--- config.mk ---
export PLATFORM = asap7
export DESIGN_NAME = of_hazard_ctrl_flat
export DESIGN_NICKNAME = d
export VERILOG_FILES = /design/src/rtl/pipe_ctrl_pkg.sv /design/src/rtl/of_hazard_ctrl_if.sv /design/src/rtl/reg_scoreboard.sv /design/src/rtl/of_hazard_ctrl.sv /design/src/flat_wrapper.sv
export SDC_FILE = /design/constraint.sdc
export NUM_CORES = 1
export LEC_CHECK = 0
export ABC_AREA = 1
export BUFFER_PORTS_ARGS = -buffer_cell BUFx4_ASAP7_75t_R
export CORE_UTILIZATION = 48
export CORNER = BC
export DETAILED_ROUTE_END_ITERATION = 16
export PLACE_DENSITY = 0.74
export REMOVE_ABC_BUFFERS = 1
export SETUP_SLACK_MARGIN = 5.0
export SKIP_LAST_GASP = 1
export SYNTH_ARGS = -nofsm -noshare
export SYNTH_HDL_FRONTEND = slang
export SYNTH_SLANG_ARGS = --single-unit
--- constraint.sdc ---
# times in ps, capacitances in fF
create_clock -name clk -period 540 [get_ports clk]
set_input_delay 27 -clock clk [delete_from_list [all_inputs] [get_ports clk]]
set_output_delay 27 -clock clk [all_outputs]
set_load 1 [all_outputs]
--- src/rtl/pipe_ctrl_pkg.sv ---
// Shared types and constants for the pipeline interlock logic.
package pipe_ctrl_pkg;

    typedef enum logic [1:0] {
        RUN   = 2'd0,
        STALL = 2'd1,
        FLUSH = 2'd2
    } pipe_state_e;

    localparam int          REG_W    = 4;
    localparam int          RA_IDX   = 15;
    localparam logic [31:0] NOP_INSN = 32'h6800_0000;

endpackage

--- src/rtl/of_hazard_ctrl_if.sv ---
// OF-stage hazard handshake: the pipeline (master) presents the OF instruction,
// the interlock controller (slave) answers with stall/bubble/flush/issue.
interface of_hazard_ctrl_if #(
    parameter int CNT_W = 16
);
    import pipe_ctrl_pkg::*;

    logic             of_valid;
    logic [REG_W-1:0] of_rs1;
    logic [REG_W-1:0] of_rs2;
    logic             of_uses_rs1;
    logic             of_uses_rs2;
    logic             of_writes_rd;
    logic [REG_W-1:0] of_rd;
    logic             ex_branch_taken;

    logic             stall;
    logic             bubble_ex;
    logic             flush_if_of;
    logic             issue;
    logic [1:0]       state;
    logic [CNT_W-1:0] stall_count;

    modport master (
        output of_valid, of_rs1, of_rs2, of_uses_rs1, of_uses_rs2,
               of_writes_rd, of_rd, ex_branch_taken,
        input  stall, bubble_ex, flush_if_of, issue, state, stall_count
    );

    modport slave (
        input  of_valid, of_rs1, of_rs2, of_uses_rs1, of_uses_rs2,
               of_writes_rd, of_rd, ex_branch_taken,
        output stall, bubble_ex, flush_if_of, issue, state, stall_count
    );

endinterface

--- src/rtl/reg_scoreboard.sv ---
// Per-register countdown of cycles until a pending write becomes readable.
// Two combinational busy read ports, one set port, global decrement.
module reg_scoreboard
    import pipe_ctrl_pkg::*;
#(
    parameter int WB_LATENCY = 3,
    parameter int NUM_REGS   = 16,
    parameter int CW         = $clog2(WB_LATENCY + 1)
) (
    input  logic             clk,
    input  logic             reset,
    input  logic [REG_W-1:0] rd_addr_a,
    input  logic [REG_W-1:0] rd_addr_b,
    output logic             busy_a,
    output logic             busy_b,
    input  logic             set_en,
    input  logic [REG_W-1:0] set_addr
);

    logic [CW-1:0] cnt [NUM_REGS];

    // A set on the same entry wins over its decrement.
    always_ff @(posedge clk or posedge reset) begin
        if (reset) begin
            for (int r = 0; r < NUM_REGS; r++) cnt[r] <= '0;
        end else begin
            for (int r = 0; r < NUM_REGS; r++) begin
                if (set_en && set_addr == REG_W'(r))
                    cnt[r] <= CW'(WB_LATENCY);
                else if (cnt[r] != '0)
                    cnt[r] <= cnt[r] - CW'(1);
            end
        end
    end

    assign busy_a = (cnt[rd_addr_a] != '0);
    assign busy_b = (cnt[rd_addr_b] != '0);

endmodule

--- src/rtl/of_hazard_ctrl.sv ---
// OF-stage interlock: stalls on scoreboard RAW hazards, squashes on taken
// branches, and counts stall cycles.
//   state | meaning
//   RUN   | normal flow, OF issues when valid and hazard-free
//   STALL | previous cycle stalled on a pending source register
//   FLUSH | OF holds a squashed instruction; inject bubble, no issue
module of_hazard_ctrl
    import pipe_ctrl_pkg::*;
#(
    parameter int WB_LATENCY = 3,
    parameter int NUM_REGS   = 16,
    parameter int CNT_W      = 16
) (
    input  logic              clk,
    input  logic              reset,
    of_hazard_ctrl_if.slave   bus
);

    localparam logic [1:0] ST_RUN   = RUN;
    localparam logic [1:0] ST_STALL = STALL;
    localparam logic [1:0] ST_FLUSH = FLUSH;

    logic [1:0]       state_q, state_d;
    logic [CNT_W-1:0] stall_count_q;
    logic             busy_rs1, busy_rs2, hazard;
    logic             stall, bubble_ex, flush_if_of, issue;

    reg_scoreboard #(
        .WB_LATENCY (WB_LATENCY),
        .NUM_REGS   (NUM_REGS)
    ) u_scoreboard (
        .clk       (clk),
        .reset     (reset),
        .rd_addr_a (bus.of_rs1),
        .rd_addr_b (bus.of_rs2),
        .busy_a    (busy_rs1),
        .busy_b    (busy_rs2),
        .set_en    (issue && bus.of_writes_rd),
        .set_addr  (bus.of_rd)
    );

    assign hazard = bus.of_valid &&
                    ((bus.of_uses_rs1 && busy_rs1) || (bus.of_uses_rs2 && busy_rs2));

    always_comb begin
        stall       = 1'b0;
        bubble_ex   = 1'b0;
        flush_if_of = 1'b0;
        issue       = 1'b0;
        state_d     = ST_RUN;
        if (reset) begin
            issue = bus.of_valid;
        end else if (bus.ex_branch_taken) begin
            flush_if_of = 1'b1;
            bubble_ex   = 1'b1;
            state_d     = ST_FLUSH;
        end else if (state_q == ST_FLUSH) begin
            bubble_ex = 1'b1;
        end else if (hazard) begin
            stall     = 1'b1;
            bubble_ex = 1'b1;
            state_d   = ST_STALL;
        end else begin
            issue = bus.of_valid;
        end
    end

    always_ff @(posedge clk or posedge reset) begin
        if (reset) begin
            state_q       <= ST_RUN;
            stall_count_q <= '0;
        end else begin
            state_q <= state_d;
            if (stall && stall_count_q != '1)
                stall_count_q <= stall_count_q + CNT_W'(1);
        end
    end

    assign bus.stall       = stall;
    assign bus.bubble_ex   = bubble_ex;
    assign bus.flush_if_of = flush_if_of;
    assign bus.issue       = issue;
    assign bus.state       = state_q;
    assign bus.stall_count = stall_count_q;

endmodule
--- src/flat_wrapper.sv ---
// flat-port wrapper written by rule: the top's interface ports become plain ports
module of_hazard_ctrl_flat import pipe_ctrl_pkg::*;
#(
    parameter int WB_LATENCY = 3,
    parameter int NUM_REGS   = 16,
    parameter int CNT_W      = 16
)
  (clk, reset, bus_of_valid, bus_of_rs1, bus_of_rs2, bus_of_uses_rs1, bus_of_uses_rs2, bus_of_writes_rd, bus_of_rd, bus_ex_branch_taken, bus_stall, bus_bubble_ex, bus_flush_if_of, bus_issue, bus_state, bus_stall_count);
  of_hazard_ctrl_if #(.CNT_W(CNT_W)) bus_i ();
  input  logic clk;
  input  logic reset;
  input wire logic [$bits(bus_i.of_valid)-1:0] bus_of_valid;
  input wire logic [$bits(bus_i.of_rs1)-1:0] bus_of_rs1;
  input wire logic [$bits(bus_i.of_rs2)-1:0] bus_of_rs2;
  input wire logic [$bits(bus_i.of_uses_rs1)-1:0] bus_of_uses_rs1;
  input wire logic [$bits(bus_i.of_uses_rs2)-1:0] bus_of_uses_rs2;
  input wire logic [$bits(bus_i.of_writes_rd)-1:0] bus_of_writes_rd;
  input wire logic [$bits(bus_i.of_rd)-1:0] bus_of_rd;
  input wire logic [$bits(bus_i.ex_branch_taken)-1:0] bus_ex_branch_taken;
  output wire logic [$bits(bus_i.stall)-1:0] bus_stall;
  output wire logic [$bits(bus_i.bubble_ex)-1:0] bus_bubble_ex;
  output wire logic [$bits(bus_i.flush_if_of)-1:0] bus_flush_if_of;
  output wire logic [$bits(bus_i.issue)-1:0] bus_issue;
  output wire logic [$bits(bus_i.state)-1:0] bus_state;
  output wire logic [$bits(bus_i.stall_count)-1:0] bus_stall_count;
  assign bus_i.of_valid = bus_of_valid;
  assign bus_i.of_rs1 = bus_of_rs1;
  assign bus_i.of_rs2 = bus_of_rs2;
  assign bus_i.of_uses_rs1 = bus_of_uses_rs1;
  assign bus_i.of_uses_rs2 = bus_of_uses_rs2;
  assign bus_i.of_writes_rd = bus_of_writes_rd;
  assign bus_i.of_rd = bus_of_rd;
  assign bus_i.ex_branch_taken = bus_ex_branch_taken;
  assign bus_stall = bus_i.stall;
  assign bus_bubble_ex = bus_i.bubble_ex;
  assign bus_flush_if_of = bus_i.flush_if_of;
  assign bus_issue = bus_i.issue;
  assign bus_state = bus_i.state;
  assign bus_stall_count = bus_i.stall_count;
  of_hazard_ctrl #(.WB_LATENCY(WB_LATENCY), .NUM_REGS(NUM_REGS), .CNT_W(CNT_W)) u_core (.clk(clk), .reset(reset), .bus(bus_i));
endmodule
==> flow_summary.toml, run 1 <==
[floorplanning]
die_x_um = 11.93
io_pins = 41
coreArea_um2 = 96.05
die-area_um2 = 142.4
num_rows = 36
die_h_um = 11.93
start_util_pct = 49.30

[clock_tree]
cts_setup_buffers = 0
cts.path.max_buffers = 2
cts-root-buf = "BUFx2"
cts_resized = 0
cts_buffers = 5
cts_tree = "built"
htree_levels = 2
cts_hold_buf = 1
clk_latency_ps = 45
cts_sinks = 50
cts.reportedPaths.clkPinSlew_ps = 38

[sta]
tightest_slew_ps = 266.2
worst_slack_ps = 225.6
slew_headroom_pct = 16.81
fmax_mhz = 3180
tns_ps = 0
fin_skew_ps = 5.840
fin_crit_sh_pct = 58.23
rsz0062_at_grt = "no"
holdWs_ps = 9.295
final-hold-violation-count = 0
finalSetupViolations = 0
slew_violations = 0
min_period_ps = 314.4

[worst_setup_path]
reg2reg_from = "u_core.bus.stall_count[1]"
cpMaxStageDelayCell = "DFFASRHQNx1"
crit_arrival_ps = 349
crit_path_start_kind = "register"
slowest_delay_ps = 63
path_cells = "NOR2x2 -> AND2x4 -> NAND2x2 -> NOR2x2 -> NAND2x2 -> NOR2x2 -> AND2x4 -> NAND2x2 -> NOR2x2 -> NOR2x2 -> XOR2x2"
cp.required_ps = 575
crit_path_end_kind = "register"
reg2reg_slack_ps = 226
cpMostUsedCell = "NOR2x2"
ff2ff_path_depth = 11
rr_endpoint = "u_core.bus.stall_count[0]"
crit_type = "reg2reg"
worst-path-max-fanout = 28

[pwr]
peakVddDrop_v = 0.002178
finalPower_uw = 329.6
power.density_mw_per_mm2 = 5980
leakage_nw = 28.21

[drt]
ant_nets = 0
wl_per_cell_um = 1.558
wl_um = 771
drc = 0
wl_m4_um = 52
wl_m3_um = 387
dr.pass1.iters = 3
first_iter_violations = 50
wl_m2_um = 293
avgViaCountPerCell = 6.129
num_vias = 3034

[logic_synthesis]
ys_types = 25
ys_ff_latch = 50
ys_seq_area_share_pct = 40.02
avgSynthCellArea_um2 = 0.1405
synth.top_cell.area_share_pct = 40.02
syn_inst = 337
yosys_warnings = 1
synth.cell_area_um2 = 47.36
synth.largest_area_cell = "DFFASRHQNx1"
synthTopCellsByArea = "DFFASRHQNx1, OAI21x1, NAND2x1"

[global_routing]
gr-total-overflow = 0
grt_pass1_wl_um = 1340
grt_pass1_vias = 3017
grt_start_max_net_pins = 52
groute.usage.overall_pct = 7.234

[status]
status = "finished, final reports clean"

[finish]
area.growth.synth_to_final_pct = 16.38
insertedDiodeCount = 0
fillerInstances = 515
stdcell_count = 495
stdcell_area_um2 = 55.11
num-nets-final = 441
fin_util_pct = 57.38
layout-drive-gt1-share_pct = 24.82

[min_path]
min_to = "u_core.bus.state[1]"
worstHoldStart = "bus_ex_branch_taken"
min_path_cells = 3
worst_hold_path_type = "in2reg"

[place]
dp_slack_ps = 230.2
gp_congestion = 0.5477
dp_cells = 486
hpwl_um = 606.3
place_area_um2 = 54.38
portBuffers = 40

[flow_run]
cap_violations = 0
worst max path at each step:
stage	start	end	slack, ps	cells after the start
global placement	u_core.bus.stall_count[1]	u_core.bus.stall_count[0]	234	11
CTS	u_core.bus.stall_count[1]	u_core.bus.stall_count[0]	226	11
finish	u_core.bus.stall_count[1]	u_core.bus.stall_count[0]	226	11
floorplan	reset	u_core.u_scoreboard.cnt[0]	231	4
detailed placement	u_core.bus.stall_count[1]	u_core.bus.stall_count[0]	230	11
global route	u_core.bus.stall_count[1]	u_core.bus.stall_count[0]	209	11
final cells by class:
type | count | area (um2) | area share (%)
Inverter | 53 | 2.406 | 4.365
Tap cell | 72 | 2.100 | 3.810
Tie cell | 50 | 2.187 | 3.968
Multi-Input combinational cell | 220 | 24.57 | 44.58
Clock inverter | 3 | 0.2916 | 0.5291
Timing Repair Buffer | 42 | 4.243 | 7.698
Clock buffer | 5 | 0.3645 | 0.6614
Sequential cell | 50 | 18.95 | 34.39
kinds of logic after synthesis:
family | synth area share [%]
flops | 40.02
buf+inv | 8.005
xor+xnor | 3.725
simple gates | 29.50
compound gates | 18.66
other cells | 0.09236
cells in the mapped netlist:
master       number
AND2x2            4
AND2x4            2
AND3x1           28
AO21x1            1
AOI21x1          15
BUFx12f           1
BUFx2             5
BUFx3             4
BUFx4f            1
BUFx6f            2
DFFASRHQNx1      50
INVx1            49
INVx2             3
INVx4             1
NAND2x1          30
NAND2x2          14
NAND3x1          11
NOR2x1            7
NOR2x2            5
NOR3x1            1
OAI21x1          60
OR2x2            15
OR4x1            16
TIEHIx1           1
XOR2x2           11
flip-flops by register name (all words and copies together) (netlist names):
signal and count:
u_core.bus.stall_count 16, u_core.u_scoreboard.cnt 32, u_core.bus.state 2
where the power goes:
part | switching (mW) | total, mW | internal (mW) | leakage, nW
registers | 0.0196 | 0.132 | 0.112 | 5.25
clock network | 0.0502 | 0.0679 | 0.0177 | 0.446
logic | 0.0644 | 0.130 | 0.0656 | 22.5
per-layer routing:
| layer | GRT usage [%] | vias to the layer above | share of wire (%) |
|---|---|---|---|
| M7 | 0 | - | 0 |
| M6 | 0 | 0 | 0 |
| M5 | 2.442 | 0 | 4.8 |
| M4 | 1.438 | 31 | 6.7 |
| M3 | 14.68 | 108 | 50 |
| M2 | 16.83 | 1684 | 38 |
| M1 | - | 1211 | - |
cell usage in the layout, fill, tap and decap left out, types with 2 or more instances in the layout:
master and n:
OAI21x1 60, DFFASRHQNx1 50, TIEHIx1 50, INVx1 49, BUFx4 40, NAND2x1 30
AND3x1 28, OR4x1 16, AOI21x1 15, OR2x2 15, NAND2x2 14, NAND3x1 11
XOR2x2 11, NOR2x1 7, BUFx2 6, NOR2x2 5, AND2x2 4, INVx2 3
INVx4 2, AND2x4 2, INVx5 2
critical path: cells and delay by family (launching register included):
family           cells  cell delay, ps
AND/OR/NAND/NOR     10             186
XOR/XNOR             1              43
flip-flops           1              63
Note: power is estimated with default switching activity, not from simulation.
==> run 2: changes to the inputs <==
ABC_AREA = 0   (was 1)
PLACE_DENSITY = 0.75   (was 0.74)
clock period = 308 ps   (was 540 ps; I/O delays follow)
==> flow_summary.toml, run 2 <==
[pwr]
peakVddDrop_v = 0.003135
power.density_mw_per_mm2 = 11840
p_int_uw = 361.2
leakage_nw = 23.18
clkPwrFrac_pct = 19.0
switching_share_pct = 36.27
p_comb_share_pct = 37.8
seq_power_share_pct = 43.2
p_switching_uw = 205.6

[logic_synthesis]
synth_most_common_cell = "INVx1"
ys_seq_area_share_pct = 48.11
synth.top_cell.area_share_pct = 48.11
yosys_warnings = 1
synth-async-reset-ratio_pct = 100.0
ys_types = 30
synthTopCellsByArea = "DFFASRHQNx1, AO32x1, INVx1"
synth.cell_area_um2 = 39.40
synth_common_cells = "INVx1, DFFASRHQNx1, AO32x1"
avgSynthCellArea_um2 = 0.1475
ys_ff_latch = 50
synth_flop_cell = "DFFASRHQNx1"
synth.largest_area_cell = "DFFASRHQNx1"
syn_inst = 267

[worst_setup_path]
cpMaxStageDelayCell = "DFFASRHQNx1"
crit_path_end_kind = "register"
slowest_delay_ps = 54
ff2ff_path_depth = 7
crit_arrival_ps = 324
path_cells = "OR5x1 -> OR4x1 -> OR5x1 -> OR3x2 -> OR3x2 -> AND5x1 -> XNOR2x2"
worst-path-max-fanout = 13
reg2reg_from = "u_core.bus.stall_count[4]"
crit_path_start_kind = "register"
reg2reg_slack_ps = 14
rr_endpoint = "u_core.bus.stall_count[8]"
crit_type = "reg2reg"
cp.required_ps = 338

[global_routing]
grt_start_max_net_pins = 53
use_m4_pct = 3.548
grt_pass1_vias = 2592
gr-total-overflow = 0
grt_pass1_wl_um = 1186
groute.usage.overall_pct = 7.411
grt_busiest_layer = "M2"
grt_use_m2_pct = 16.78
grt_use_m3_pct = 14.43

[sta]
fmax_mhz = 3398
final-hold-violation-count = 0
tns_ps = 0
slew_headroom_pct = 58.93
rsz0062_at_grt = "no"
fin_crit_sh_pct = 95.54
tightest_slew_ps = 131.4
holdWs_ps = 8.270
finalSetupViolations = 0
slew_violations = 0
min_period_ps = 294.3
fin_skew_ps = 5.139

[drt]
wl_um = 708
avgViaCountPerCell = 6.422
drc = 0
wl_per_cell_um = 1.658
first_iter_violations = 83
dr.pass1.iters = 3
num_vias = 2742
ant_nets = 0

[floorplanning]
io_pins = 41
die_x_um = 11.06
num_rows = 33
die_h_um = 11.06
coreArea_um2 = 80.35
start_util_pct = 49.03
die-area_um2 = 122.3

[clock_tree]
cts.path.max_buffers = 2
cts_buffers = 5
cts-root-buf = "BUFx2"
cts_hold_buf = 2
clk_latency_ps = 42
cts.reportedPaths.clkPinSlew_ps = 32
htree_levels = 2
cts_resized = 0
cts_setup_buffers = 0
cts_tree = "built"
cts_sinks = 50

[finish]
layout_common_cells = "INVx1, DFFASRHQNx1, TIEHIx1"
layout-drive-gt1-share_pct = 26.04
final_common_cell = "INVx1"
num-nets-final = 379
top_register = "u_core.u_scoreboard.cnt"
insertedDiodeCount = 0
fillerInstances = 432
area.growth.synth_to_final_pct = 21.54
largest_reg_flops = 32

[flow_run]
cap_violations = 0

[min_path]
worst_hold_path_type = "in2async"

[place]
hpwl_um = 530.6
portBuffers = 40
gp_congestion = 0.5652

[status]
status = "finished, final reports clean"
-- run 2: changes by cell type after synthesis, moves of 7 or more --
cell / delta
OAI21x1: -60
OR4x1: -11
AND4x1: +7
AO32x1: +32
NAND2x1: -23
XOR2x2: -11
OR2x2: -13
XNOR2x1: +9
NAND2x2: -14
AND3x1: -20
OA211x2: +9
INVx1: +14
AOI211x1: +8
AOI21x1: -12
-- run 2: stage by stage --
stage | util (%) | instance area (um2) | std cells | worst slack [ps] | total power, mW
final | 59.59 | 47.88 | 427 | 13.73 | 0.5668
after global routing | 59.59 | 47.88 | 427 | 7.910 | 0.5905
after CTS | 59.59 | 47.88 | 427 | 14.49 | 0.5725
after detailed placement | 58.66 | 47.14 | 417 | 20.37 | 0.4651
after global placement | 58.66 | 47.14 | 417 | 22.85 | 0.4638
after floorplan | - | 40.69 | 306 | 27.56 | 0.3700
-- run 2: layout make-up --
| class | count | area [um2] | area share (%) |
|---|---|---|---|
| Sequential cell | 50 | 18.95 | 39.59 |
| Multi-Input combinational cell | 143 | 16.80 | 35.08 |
| Timing Repair Buffer | 47 | 4.666 | 9.744 |
| Inverter | 63 | 2.756 | 5.755 |
| Tie cell | 50 | 2.187 | 4.568 |
| Tap cell | 66 | 1.925 | 4.019 |
| Clock buffer | 6 | 0.4374 | 0.9135 |
| Clock inverter | 2 | 0.1604 | 0.3350 |
-- run 2: kinds of logic after synthesis --
kind of cell              count (synthesis)  synth area share, %
xor gates and xnor gates                 12                5.218
AOI/OAI and AO/OA                        58                18.28
other                                     1               0.1110
DFF                                      50                48.11
and+or+nand+nor                          73                19.13
buffers and inverters                    73                9.141
-- run 2: power groups by stage --
| stage | combinational, mW | sequential (mW) | clock [mW] |
|---|---|---|---|
| 2_1_floorplan | 0.116 | 0.254 | 0 |
| 3_3_place_gp | 0.214 | 0.250 | 0 |
| 3_5_place_dp | 0.215 | 0.250 | 0 |
| 4_1_cts | 0.216 | 0.246 | 0.111 |
| 5_1_grt | 0.225 | 0.248 | 0.117 |
| 6_report | 0.214 | 0.245 | 0.107 |
-- run 2: worst max-delay path, delay by kind of cell (launching register included) --
kind | cells | cell delay, ps
DFF | 1 | 54
xor gates and xnor gates | 1 | 20
and+or+nand+nor | 6 | 205
-- run 2: worst max-delay path by stage --
stage                              startpoint                          to  slack [ps]
floorplan           u_core.bus.stall_count[1]   u_core.bus.stall_count[8]          28
global placement    u_core.bus.stall_count[4]   u_core.bus.stall_count[8]          23
detailed placement  u_core.bus.stall_count[4]  u_core.bus.stall_count[11]          20
CTS                 u_core.bus.stall_count[4]   u_core.bus.stall_count[8]          14
global route        u_core.bus.stall_count[4]   u_core.bus.stall_count[8]           8
finish              u_core.bus.stall_count[4]   u_core.bus.stall_count[8]          14
-- run 2: per-layer routing --
metal	wire length (um)	vias to the layer above
M5	11	0
M2	261	1501
M6	0	0
M1	-	1065
M3	346	161
M7	0	-
M4	89	15
